`src/rtl/imem_fetch.sv`:
```
// imem_fetch: clocked instruction memory between the fetch stage and decode.
//
// A DEPTH x DATA_W word store is written through a program-load port and read
// through a valid/ready fetch port. Each accepted fetch loads a single
// registered response slot one cycle later. The slot is held until decode
// accepts it or a redirect flushes it. Out-of-range fetches return an all-zero
// NOP with rsp_fault set and bump a saturating fault counter.
//
// Ports:
//   clk, rst_n            clock, asynchronous active-low reset
//   req_valid/req_ready   fetch request handshake, req_addr = word address
//   rsp_valid/rsp_ready   response handshake, rsp_data/rsp_fault payload
//   flush                 discard the held response (redirect)
//   wr_en/wr_addr/wr_data program-load write port
//   fault_cnt             saturating count of faulting accepted fetches
module imem_fetch #(
    parameter int DATA_W      = 32,
    parameter int DEPTH       = 32,
    parameter int ADDR_W      = 32,
    parameter int FAULT_CNT_W = 8
) (
    input  logic                   clk,
    input  logic                   rst_n,
    input  logic                   req_valid,
    output logic                   req_ready,
    input  logic [ADDR_W-1:0]      req_addr,
    output logic                   rsp_valid,
    input  logic                   rsp_ready,
    output logic [DATA_W-1:0]      rsp_data,
    output logic                   rsp_fault,
    input  logic                   flush,
    input  logic                   wr_en,
    input  logic [ADDR_W-1:0]      wr_addr,
    input  logic [DATA_W-1:0]      wr_data,
    output logic [FAULT_CNT_W-1:0] fault_cnt
);

    localparam int IDX_W = (DEPTH > 1) ? $clog2(DEPTH) : 1;
    // One extra bit so DEPTH == 2^ADDR_W is representable; the compare uses
    // the full address so high bits never alias onto valid words.
    localparam logic [ADDR_W:0] DEPTH_EXT = (ADDR_W + 1)'(DEPTH);
    localparam logic [FAULT_CNT_W-1:0] CNT_MAX = {FAULT_CNT_W{1'b1}};

    logic [DATA_W-1:0]      mem_r [DEPTH];
    logic                   rsp_valid_r;
    logic [DATA_W-1:0]      rsp_data_r;
    logic                   rsp_fault_r;
    logic [FAULT_CNT_W-1:0] fault_cnt_r;

    logic                   req_ready_s;
    logic                   accept_s;
    logic                   rd_in_range_s;
    logic                   wr_in_range_s;
    logic                   drain_s;

    // Handshake and range decode; only rsp_ready/flush reach req_ready combinationally.
    always_comb begin
        req_ready_s   = 1'b1;
        accept_s      = 1'b0;
        rd_in_range_s = 1'b0;
        wr_in_range_s = 1'b0;
        drain_s       = 1'b0;
        if (rsp_valid_r) begin
            req_ready_s = rsp_ready | flush;
        end else begin
            req_ready_s = 1'b1;
        end
        accept_s      = req_valid & req_ready_s;
        rd_in_range_s = ({1'b0, req_addr} < DEPTH_EXT);
        wr_in_range_s = ({1'b0, wr_addr} < DEPTH_EXT);
        drain_s       = rsp_valid_r & (rsp_ready | flush);
    end

    // Program-load write port; storage is deliberately not reset so a loaded
    // program survives a CPU reset.
    always_ff @(posedge clk) begin
        if (wr_en && wr_in_range_s) begin
            mem_r[wr_addr[IDX_W-1:0]] <= wr_data;
        end
    end

    // Response slot: load on accept (reading the pre-write word), empty on
    // drain/flush, otherwise hold payload stable for a stalled decode.
    always_ff @(posedge clk or negedge rst_n) begin
        if (!rst_n) begin
            rsp_valid_r <= 1'b0;
            rsp_data_r  <= {DATA_W{1'b0}};
            rsp_fault_r <= 1'b0;
        end else if (accept_s) begin
            rsp_valid_r <= 1'b1;
            if (rd_in_range_s) begin
                rsp_data_r  <= mem_r[req_addr[IDX_W-1:0]];
                rsp_fault_r <= 1'b0;
            end else begin
                rsp_data_r  <= {DATA_W{1'b0}};
                rsp_fault_r <= 1'b1;
            end
        end else if (drain_s) begin
            rsp_valid_r <= 1'b0;
        end else begin
            rsp_valid_r <= rsp_valid_r;
        end
    end

    // Saturating count of accepted out-of-range fetches.
    always_ff @(posedge clk or negedge rst_n) begin
        if (!rst_n) begin
            fault_cnt_r <= {FAULT_CNT_W{1'b0}};
        end else if (accept_s && !rd_in_range_s && (fault_cnt_r != CNT_MAX)) begin
            fault_cnt_r <= fault_cnt_r + FAULT_CNT_W'(1);
        end else begin
            fault_cnt_r <= fault_cnt_r;
        end
    end

    assign req_ready = req_ready_s;
    assign rsp_valid = rsp_valid_r;
    assign rsp_data  = rsp_data_r;
    assign rsp_fault = rsp_fault_r;
    assign fault_cnt = fault_cnt_r;

endmodule

```
`config.mk`:
```
export PLATFORM = ihp-sg13g2
export DESIGN_NAME = imem_fetch
export DESIGN_NICKNAME = d
export VERILOG_FILES = /design/src/rtl/imem_fetch.sv
export SDC_FILE = /design/constraint.sdc
export NUM_CORES = 1
export LEC_CHECK = 0
export ABC_AREA = 1
export BUFFER_PORTS_ARGS = -buffer_cell sg13g2_buf_2
export CELL_PAD_IN_SITES_DETAIL_PLACEMENT = 1
export CELL_PAD_IN_SITES_GLOBAL_PLACEMENT = 1
export CORE_UTILIZATION = 50
export CTS_BUF_LIST = sg13g2_buf_4
export DETAILED_ROUTE_END_ITERATION = 7
export HOLD_SLACK_MARGIN = 0.05
export PLACE_DENSITY = 0.89
export SLEW_MARGIN = 20
export SYNTH_ARGS = -nofsm -noshare
export SYNTH_HDL_FRONTEND = slang
export SYNTH_SLANG_ARGS = --single-unit
export TNS_END_PERCENT = 1
```
`constraint.sdc`:
```
create_clock -name clk -period 1.3 [get_ports clk]
set_input_delay 0.065 -clock clk [delete_from_list [all_inputs] [get_ports clk]]
set_output_delay 0.065 -clock clk [all_outputs]
set_load 0.05 [all_outputs]
```
After elaboration in Yosys (flattened, before gate mapping)

Memories as Yosys holds them, arrays and structs flattened.
Index checks and enable logic that the tools add are counted.

RAM bits: 1,024
Word-level logic and storage cells: 24
Memories kept: 1
Input bits: 102
Output and inout bits: 43
Bits in registers: 42

Memories:

| name  | words | bits a word | rd ports | clocked after memory_dff | write ports | RTL line | text |
|---|---|---|---|---|---|---|---|
| mem_r | 32    | 32          | 1        | 0                        | 1           | 44       | `logic [DATA_W-1:0] mem_r [DEPTH];` |

$lt $le $gt $ge: 2
Reductions and logical operators: 5
Muxes and demuxes: 7
Eq/ne operators: 1
Bitwise gates (word level): 3
Add/subtract/negate cells: 1

Operator list:

| kind                                                | count |
|---|---|
| < comparator 32 x 6 -> 1 bit, second input constant | 2 |
| two-way mux 32 bit                                  | 1 |
| adder 8 x 1 -> 8 bit, second input constant         | 1 |
| != test 8 bit, second input constant                | 1 |
| two-way mux 1 bit                                   | 6 |
| logical AND 1 bit                                   | 3 |
| bitwise AND 1 bit                                   | 2 |
| nonzero test 2 bit                                  | 1 |
| zero test 1 bit                                     | 1 |
| bitwise OR 1 bit                                    | 1 |

Longest topological paths before layout

Gate-level depths: netlist of the first run.

Depth after elaboration: 5
Depth in mapped cells: 12
Gate-level depth less buffers: 10

Least setup slack after synthesis of the first run

No wires, ideal clock.

Path kind: reg2reg
Start point: register fault_cnt_r[0], in the netlist fault_cnt[0]
End point: register fault_cnt_r[0], in the netlist fault_cnt[0]
Cell stages (with the launch flop): 12
Data required time: 1.168 ns
Data arrival time: 1.221 ns
Library setup time: 0.132 ns
Clock period less this slack: 1.353 ns
Buffers on the path: 2
Setup slack: -0.053 ns
Cells stage by stage: dfrbpq_1 -> nand2_1 -> nor2b_2 -> nand2_1 -> nor2b_2 -> nand2_1 -> nor2b_1 -> nand2_1 -> buf_4 -> nand2_2 -> buf_8 -> xnor2_1

Word-level cells in the longest chain between the ends: 2
Elaborated cells between the ends (all ways): 3
Classes of those cells: add/sub (1); eq/ne (1); reduce/logical (1)

RTL lines:

| what                                                                         | RTL line | text |
|---|---|---|
| start: declaration                                                           | 48       | `logic [FAULT_CNT_W-1:0] fault_cnt_r;` |
| start signal: assignment                                                     | 108      | `fault_cnt_r <= {FAULT_CNT_W{1'b0}};` |
| start signal: assignment                                                     | 110      | `fault_cnt_r <= fault_cnt_r + FAULT_CNT_W'(1);` |
| start signal: assignment                                                     | 112      | `fault_cnt_r <= fault_cnt_r;` |
| parallel branches: the longest is 2 deep, another holds adder 8 x 1 -> 8 bit | --       |  |

Parallel ways; which one is timed is not known.
A chain may end at the register's enable or synchronous reset.

Worst setup path in the final report of the first run

Start point: input wr_addr[0]
End point: memory mem_r[16][4]

Word-level cells in the longest chain between the ends: 4

RTL lines:

| what                                    | RTL line | text |
|---|---|---|
| start: declaration                      | 33       | `input logic [ADDR_W-1:0] wr_addr,` |
| < comparator 32 x 6 -> 1 bit            | 70       | `wr_in_range_s = ({1'b0, wr_addr} < DEPTH_EXT);` |
| logical AND 1 bit                       | 77       | `if (wr_en && wr_in_range_s) begin` |
| two-way mux 1 bit                       | 77       |  |
| two-way mux 1 bit (not written as such) | 78       | `mem_r[wr_addr[IDX_W-1:0]] <= wr_data;` |
| end: declaration                        | 44       |  |

Parallel ways exist; a longest one is shown, timed or not.

==> flow_summary.toml, run 1 <==
[status]
status = "complete, but fails checks"
violations = "fanout limit, setup timing"

[setup_path]
cp_top_family = "buffers and inverters"
cp_cell_sequence = "dlygate4sd3_1, buf_2, nor2_1, buf_1, nand3_1, buf_4, buf_8, nand2_1, nand2_2"
cp_data_arrival_time_ns = 2.05
endpoint_kind = "register"
criticalPathCategory = "input pin to register"
path_max_fanout = 8
cp_slowest_cell = "nand3_1"
worst-path-buf-inv = 5
cp_data_required_time_ns = 1.90
cpPeakStageDelay_ns = 0.53
startpoint_type = "input pin"

[synth]
yosys_warnings = 1
seq_area_frac_synth_pct = 44.8
syn_area_sq_um = 116000
synth-seq-cells = 1066
syn_area_per_cell_sq_um = 15.5
ys_types = 30
syn-instance-count = 7520

[cells_and_area]
multi_input_area_sq_um = 48700
fill_cells = 15800
seq_area_sq_um = 52200
nets = 9709
syn_to_final_growth_pct = 17.9
drive_gt1_share_pct = 32.6
instances_no_fill = 9740
post-route-util_pct = 59.3
antenna_cells = 0

[grt]
grt.total_usage_pct = 18.9
grt_pass1_wl_microns = 566000
gr-total-overflow = 0
antenna_found_initial = 3
grt_pass1_vias = 61900
grt_max_degree = 17

[routing]
ant_nets = 0
viasPerCell = 6.81
wire_per_inst_microns = 45.0
drtPass1Iterations = 5
num_vias = 66300
drt_iter0_markers = 8361
drt-total-wl_microns = 438000
drcViolationCount = 0

[placed_design]
io_buffers = 144
place_hpwl_microns = 255000
gp_congestion = 0.502
place_ws_ns = -0.745
placed_cells = 9246

[timing]
setup_viol = 269
drv_slew = 0
rsz0062_at_grt = "yes"
drv_fanout = 1
fin_crit_ns = 1.45
hold_violations = 0
timing.fmax_mhz = 690
whs_ns = 0.145
fin_ws_ns = -0.149
fin_crit_sh_pct = 111
tightest_slew_ns = 0.547
finClkSkew_ns = 0.0538
slew_headroom_pct = 78.2

[die]
dieArea_sq_um = 268000
tap_cells = 0
die_height_microns = 518
ioPinCount = 145
start_util_pct = 50.3
design.core.area_sq_um = 232000
rows = 127
die_x_microns = 518

[cts]
cts_htree_levels = 5
clkSinkCount = 1066
clk_latency_ns = 0.75
cts-root-buf = "buf_4"
cts_tree = "built"
clockBufferDepth = 4
cts_buffers = 247
clkTransAtPathRegs_ns = 0.06

[power]
comb_power_share_pct = 7.9
power.leakage_nw = 5670
powerDensity_nw_per_um2 = 496
p_int_w = 0.0535
p_switching_w = 0.0146
ir_drop_mv = 19.7
sw_frac_of_total_pct = 21.4
p_clk_share_pct = 27.1
pwr-share-seq_pct = 65.0

[run]
drv_cap = 0

[worst_hold_path]
hold_path_class = "input pin to register"
## routing by layer
| layer | part of all wire, % | global-route usage, % | routed length, microns |
|---|---|---|---|
| Metal5 | 0.54 | 0 | 2360 |
| Metal4 | 17 | 5.47 | 76100 |
| Metal2 | 46 | 46.7 | 200000 |
| Metal3 | 36 | 25.7 | 160000 |
## power by group through the flow
| stage | sequential, W | clock, W | combinational [W] |
|---|---|---|---|
| 2_1_floorplan | 0.0451 | 0 | 0.00271 |
| 3_3_place_gp | 0.0450 | 0 | 0.00425 |
| 3_5_place_dp | 0.0450 | 0 | 0.00441 |
| 4_1_cts | 0.0443 | 0.0168 | 0.00475 |
| 5_1_grt | 0.0442 | 0.0191 | 0.00564 |
| 6_report | 0.0443 | 0.0184 | 0.00541 |
## final timing paths
kind	from	endpoint	slack (ns)	cells after the start
setup / recovery	wr_addr[0]	mem_r[16][4]	-0.15	9
hold / removal	wr_addr[13]	mem_r[15][13]	0.14	11
setup reg to reg	mem_r[3][6]	rsp_data[6]	-0.07	8
hold reg to reg	rsp_data[0]	rsp_data[0]	0.29	2
max in group asynchronous	rst_n	rsp_data[19]	0.47	5
min in group asynchronous	rst_n	fault_cnt[7]	0.16	3
## cells in the mapped netlist
library cell  instances  area share, %
nor4_2                2          0.037
nor2_2               35           0.33
inv_1               508            2.4
dfrbpq_1           1066             45
inv_2                 2          0.012
xor2_1                3          0.037
nor3_1               10          0.078
nand4_1               2          0.019
o21ai_1              47           0.37
nor3_2                2          0.028
buf_4               111            1.4
nand2_2            1930             18
nor4_1                5          0.047
nand3_1             723            5.6
nand2b_1            336            2.6
buf_8               133            2.7
buf_1                76           0.47
xnor2_1               4          0.050
a21oi_1             148            1.2
nand2_1            1741             11
nand3b_1            106            1.2
nor2b_1              35           0.27
buf_2               190            1.5
and2_1                4          0.031
nor2b_2               2          0.022
inv_4                 1         0.0093
a21o_1                2          0.022
tiehi                 1         0.0062
buf_16              126            4.9
nor2_1              169            1.1
## cell type report
type	count	area share, %
sequential	1066	38.0
multi-input combinational	5306	35.5
timing repair buffer	1451	15.8
tie	1024	5.41
clock buffer	253	2.67
inverter	511	2.04
clock inverter	129	0.560
## state kept, by name, indices dropped and copies added (netlist names)
name,flops
fault_cnt,8
mem_r,1024
rsp_data,32
rsp_fault,1
rsp_valid,1
## cells by family (layout without fill, tap and decap cells)
group           count (synthesis)  in the layout  share of synthesized area (%)
compound gates                197            197                           1.54
other cells                     1           1024                        0.00623
flops                        1066           1066                           44.8
buf+inv                      1147           2344                           13.3
xor+xnor                        7              7                         0.0872
simple gates                 5102           5102                           40.2
## worst reg2reg max path, stage delays in order, from the launching register on
cell      delay, ns
dfrbpq_1       0.24
inv_1          0.10
nand2_1        0.11
nand3_1        0.10
nand3_1        0.08
nand3_1        0.21
nand3_1        0.15
nand3_1        0.17
nand2_1        0.08
## timing repair
action,4_1_cts,5_1_grt
pin swaps,1,10
endpoints found under the setup margin,5,98
resized for setup,6,51
setup buffers,1,2
endpoints found under the hold margin,1103,65
hold buffers,95,15
## metrics by stage
stage	total power (W)	cell area, sq um	setup TNS, ns
global placement	0.0492	131000	-488.38
CTS	0.0658	137000	-0.00746
finish	0.0681	137000	-14.93
global route	0.0690	137000	-2.88
floorplan	0.0478	124000	0
detailed placement	0.0494	131000	-520.05
## layout by cell type (no fill, tap or decap), types with 8 or more instances in the layout
cell           count
nand2_2         1932
nand2_1         1739
dfrbpq_1        1058
tiehi           1024
nand3_1          723
inv_1            609
buf_4            457
buf_1            437
nand2b_1         336
buf_2            325
buf_8            286
nor2_1           168
a21oi_1          148
dlygate4sd3_1    109
nand3b_1         106
buf_16            90
o21ai_1           47
nor2_2            36
nor2b_1           34
inv_2             24
nor3_1             9
dfrbpq_2           8
Note: power is estimated with default switching activity, not from simulation.
==> inputs of run 2 (changes only) <==
--- a/config.mk
+++ b/config.mk
@@ -13,7 +13,7 @@
 export CTS_BUF_LIST = sg13g2_buf_4
 export DETAILED_ROUTE_END_ITERATION = 7
 export HOLD_SLACK_MARGIN = 0.05
-export PLACE_DENSITY = 0.89
+export PLACE_DENSITY = 0.79
 export SLEW_MARGIN = 20
 export SYNTH_ARGS = -nofsm -noshare
 export SYNTH_HDL_FRONTEND = slang
==> run 2 against run 1 <==
The run still ends with fanout limit, setup timing unresolved. Hold slack worse by 0.022 ns. Clock skew is 0.0042 ns lower. Register-to-register slack improved by 0.10 ns. Wire length decreased by 27%. Utilization down 0.067 points. Sequential share of layout area about the same. Critical path type unchanged. Critical endpoint is now mem_r[1][20]. Largest cell class unchanged. Largest power group unchanged.
==> flow_summary.toml, run 2 (same netlist as run 1, synthesis figures left out) <==
[status]
status = "complete, but fails checks"
violations = "fanout limit, setup timing"

[cells_and_area]
drive_gt1_share_pct = 32.5
nets = 9741
largest_reg_flops = 1024
antenna_cells = 0
final_common_cell = "nand2_2"
fill_cells = 16000
seq_area_sq_um = 52200
final_cell_mix = "nand2_2, nand2_1, dfrbpq_1"
multi_input_area_sq_um = 48700
syn_to_final_growth_pct = 17.8

[placed_design]
gp_congestion = 0.470
place_hpwl_microns = 242000
io_buffers = 144

[routing]
ant_nets = 0
viasPerCell = 5.55
drtPass1Iterations = 5
wire_per_inst_microns = 32.8
drcViolationCount = 0
drt-total-wl_microns = 320000
num_vias = 54100
drt_iter0_markers = 3285

[setup_path]
cp_common_cell = "nand2_2"
cp_data_required_time_ns = 1.88
cp_slowest_cell = "dlygate4sd3_1"
worst-path-buf-inv = 6
criticalPathCategory = "input pin to register"
cp_top_family = "buffers and inverters"
ff2ff_setup_slack_ns = 0.03
cp_cell_sequence = "dlygate4sd3_1, buf_2, nor4_1, nand3_1, buf_4, nor3_2, buf_2, nand2_2, nor2_2, buf_8, dlygate4sd3_1, nand2_2, nand2_2"
cp_data_arrival_time_ns = 2.02
endpoint_kind = "register"
path_max_fanout = 7
cpPeakStageDelay_ns = 0.48
startpoint_type = "input pin"

[cts]
clockBufferDepth = 4
clk_latency_ns = 0.71
cts_buffers = 246
cts-root-buf = "buf_4"
cts_tree = "built"
cts_htree_levels = 5
clkTransAtPathRegs_ns = 0.05
clkSinkCount = 1066

[die]
rows = 127
dieArea_sq_um = 268000
die_x_microns = 518
ioPinCount = 145
design.core.area_sq_um = 232000
die_height_microns = 518
tap_cells = 0
start_util_pct = 50.3

[power]
power.leakage_nw = 5780
ir_drop_mv = 24.3
p_total_w = 0.0657
powerDensity_nw_per_um2 = 479

[timing]
fin_crit_ns = 1.44
hold_violations = 0
drv_fanout = 1
fin_ws_ns = -0.139
rsz0062_at_grt = "yes"
whs_ns = 0.123
fin_crit_sh_pct = 111
drv_slew = 0
finClkSkew_ns = 0.0496
tightest_slew_ns = 0.414
slew_headroom_pct = 83.5
setup_viol = 75
timing.fmax_mhz = 695

[grt]
antenna_found_initial = 4
gr-total-overflow = 0
grt.total_usage_pct = 15.1
grt_pass1_vias = 56300
grt_max_degree = 17
grt_pass1_wl_microns = 461000

[worst_hold_path]
hold_path_class = "input pin to register"

[run]
drv_cap = 0
## run 2: cell count changes in the layout (fill, tap and decap cells not counted), sizes merged
cell	previous run	this run
inv	640	630
buf	1595	1598
dlygate4sd2	0	2
dlygate4sd3	109	135
## run 2: power by group
part / switching (W) / total (W) / internal [W]
clock: 0.00910 / 0.0165 / 0.00742
sequential: 0.0000647 / 0.0444 / 0.0443
combinational: 0.00307 / 0.00486 / 0.00179
total: 0.0122 / 0.0657 / 0.0535
## run 2: path summary, 6_finish.rpt
path | startpoint | to | cells past startpoint
worst min-delay path | wr_addr[12] | mem_r[22][20] | 10
max in group asynchronous | rst_n | rsp_fault | 3
worst max register to register | rsp_valid | rsp_data[6] | 10
min in group asynchronous | rst_n | rsp_data[22] | 3
worst min register to register | rsp_data[0] | rsp_data[0] | 2
worst max-delay path | wr_addr[26] | mem_r[1][20] | 13
## run 2: repair_timing
action	4_1_cts	5_1_grt
endpoints found under the hold margin	1103	92
setup buffers	0	3
resized for setup	2	53
endpoints found under the setup margin	9	56
pin swaps	1	6
hold buffers	104	33
## run 2: layer usage
layer | GRT usage, % | up-vias | routed length, microns
Metal3 | 23.9 | 1398 | 137000
Metal4 | 0.747 | 21 | 13300
Metal5 | 0.0178 | - | 325
Metal1 | - | 27100 | -
Metal2 | 36.9 | 25600 | 169000
## run 2: area by class of cell
| type | count | area share, % |
|---|---|---|
| clock buffers | 251 | 2.66 |
| flip-flops and latches | 1066 | 38.1 |
| repair buffers | 1484 | 15.8 |
| multi-input cells | 5306 | 35.5 |
| tie cells | 1024 | 5.42 |
| clock inverters | 119 | 0.512 |
| inverters | 511 | 2.04 |
## run 2: worst min-delay path, cell delays in order
cell	delay, ns
buf_2	0.05
nor4_1	0.04
nand3_1	0.04
buf_4	0.12
nor3_2	0.06
buf_2	0.12
nand3_1	0.06
buf_1	0.09
nand2_1	0.07
nand2_2	0.04
## run 2: per-stage QoR
step / setup slack (ns) / util [%] / cell area (sq um) / TNS, ns / std cells
global placement: -0.642 / 56.2 / 130000 / -519.34 / 9245
CTS: 0.00567 / 58.9 / 136000 / 0 / 9725
finish: -0.139 / 59.2 / 137000 / -2.76 / 9761
detailed placement: -0.655 / 56.3 / 130000 / -542.11 / 9251
global route: -0.0765 / 59.2 / 137000 / -0.854 / 9761
floorplan: 0.00103 / - / 124000 / 0 / 8543
==> inputs of run 3 (changes only) <==
--- a/config.mk
+++ b/config.mk
@@ -9,6 +9,7 @@
 export BUFFER_PORTS_ARGS = -buffer_cell sg13g2_buf_2
 export CELL_PAD_IN_SITES_DETAIL_PLACEMENT = 1
 export CELL_PAD_IN_SITES_GLOBAL_PLACEMENT = 1
+export CORE_ASPECT_RATIO = 0.7
 export CORE_UTILIZATION = 50
 export CTS_BUF_LIST = sg13g2_buf_4
 export DETAILED_ROUTE_END_ITERATION = 7
==> run 3 against run 2 <==
The run still ends with fanout limit, setup timing unresolved. Wire length increased by 4.0%. Global-route usage grew 0.25 points. Register-to-register slack lost 0.03 ns. Largest cell class unchanged. Highest routed layer unchanged.
==> flow_summary.toml, run 3 (same netlist as run 1, synthesis figures left out) <==
[placed_design]
place_ws_ns = -0.641
gp_congestion = 0.487
place_hpwl_microns = 243000
io_buffers = 144

[cts]
clk_latency_ns = 0.73
cts-root-buf = "buf_4"
cts_htree_levels = 5
cts_buffers = 237
cts_setup_buffers = 0
clkSinkCount = 1066
clkTransAtPathRegs_ns = 0.05
clockBufferDepth = 4
cts_tree = "built"

[die]
rows = 106
start_util_pct = 50.4
design.core.area_sq_um = 231000
dieArea_sq_um = 269000
ioPinCount = 145
die_x_microns = 612
tap_cells = 0
die_height_microns = 439

[timing]
whs_ns = 0.170
hold_violations = 0
slew_headroom_pct = 84.2
setup-tns-final_ns = -8.60
setup_viol = 159
fin_crit_ns = 1.53
rsz0062_at_grt = "yes"
drv_fanout = 1
tightest_slew_ns = 0.397
finClkSkew_ns = 0.0395
fin_crit_sh_pct = 118
timing.fmax_mhz = 653
fin_ws_ns = -0.232
drv_slew = 0

[cells_and_area]
antenna_cells = 0
syn_to_final_growth_pct = 19.3
nets = 9762
final_common_cell = "nand2_2"
final_cell_mix = "nand2_2, nand2_1, dfrbpq_1"
drive_gt1_share_pct = 32.3
largest_reg_flops = 1024

[status]
violations = "fanout limit, setup timing"
status = "complete, but fails checks"

[routing]
viasPerCell = 5.58
wl_metal3_microns = 153000
num_vias = 54700
wl_metal2_microns = 165000
ant_nets = 0
wl_metal4_microns = 14500
wire_per_inst_microns = 34.0
drcViolationCount = 0
drt-total-wl_microns = 333000
drtPass1Iterations = 5
drt_iter0_markers = 3416

[grt]
grt_max_degree = 17
antenna_found_initial = 5
grt_pass1_wl_microns = 469000
grt.total_usage_pct = 15.3
grt_pass1_vias = 56600
gr-total-overflow = 0

[power]
p_total_w = 0.0657
comb_power_share_pct = 7.5
pwr-share-seq_pct = 67.5
power.leakage_nw = 5700
p_switching_w = 0.0124
p_int_w = 0.0533
powerDensity_nw_per_um2 = 473
sw_frac_of_total_pct = 18.8
ir_drop_mv = 23.2
p_clk_share_pct = 25.0

[worst_hold_path]
min_to = "mem_r[10][31]"
min_from = "wr_addr[26]"
min_path_cells = 12
hold_path_class = "input pin to register"

[setup_path]
criticalPathCategory = "input pin to register"
ff2ff_setup_slack_ns = 0
path_max_fanout = 8
cp_data_required_time_ns = 1.90
cp_data_arrival_time_ns = 2.13
endpoint_kind = "register"
regToRegEndpoint = "rsp_data[20]"
reg2reg_from = "mem_r[0][20]"
startpoint_type = "input pin"
ff2ff_path_depth = 9

[run]
drv_cap = 0
## run 3: area by class of cell
| type | count | area [sq um] |
|---|---|---|
| Fill cell | 15800 | 92100 |
| Sequential cell | 1066 | 52300 |
| Multi-Input combinational cell | 5306 | 48700 |
| Timing Repair Buffer | 1514 | 23400 |
| Tie cell | 1024 | 7430 |
| Clock buffer | 241 | 3500 |
| Inverter | 511 | 2800 |
| Clock inverter | 127 | 771 |
## run 3: through the flow
stage / cell area [sq um] / util [%] / std cells
after floorplan: 124000 / - / 8543
after global placement: 131000 / 56.6 / 9217
after detailed placement: 131000 / 56.6 / 9220
after CTS: 137000 / 59.4 / 9727
after global routing: 139000 / 60.1 / 9789
final: 139000 / 60.1 / 9789
## run 3: worst max-delay path by stage
stage	cells after the start	end	start	slack [ns]
2_1_floorplan	10	fault_cnt[0]	fault_cnt[2]	0.001
3_3_place_gp	14	mem_r[17][20]	wr_addr[21]	-0.64
3_5_place_dp	14	mem_r[17][22]	wr_addr[21]	-0.64
4_1_cts	3	req_ready	rsp_valid	-0.0003
5_1_grt	3	req_ready	rsp_valid	-0.14
6_report	10	mem_r[25][22]	wr_addr[1]	-0.23
## run 3: layer usage
metal	vias up	part of all wire, %	global-route usage [%]
Metal1	27200	-	-
Metal2	25900	50	35.5
Metal3	1536	46	26.0
Metal4	27	4.4	0.639
Metal5	-	0.14	0.0365
## run 3: power by group through the flow
stage	combinational, W	sequential, W	clock (W)
2_1_floorplan	0.00271	0.0451	0
3_3_place_gp	0.00425	0.0450	0
3_5_place_dp	0.00434	0.0450	0
4_1_cts	0.00458	0.0443	0.0162
5_1_grt	0.00531	0.0443	0.0177
6_report	0.00493	0.0444	0.0164
## run 3: critical path, cell delays in order
cell and delay [ns]:
dlygate4sd3_1 0.36, buf_2 0.13, inv_1 0.08, nand2_1 0.10, buf_1 0.27, nor2_2 0.27
buf_8 0.18, dlygate4sd3_1 0.54, nand2_2 0.09, nand2_2 0.04
## run 3: timing repair
action / 4_1_cts / 5_1_grt
gates resized for setup: 5 / 107
endpoints found under the hold margin: 1108 / 203
gates cloned: 0 / 0
hold buffers: 139 / 62
endpoints found under the setup margin: 6 / 72
pin swaps: 1 / 8
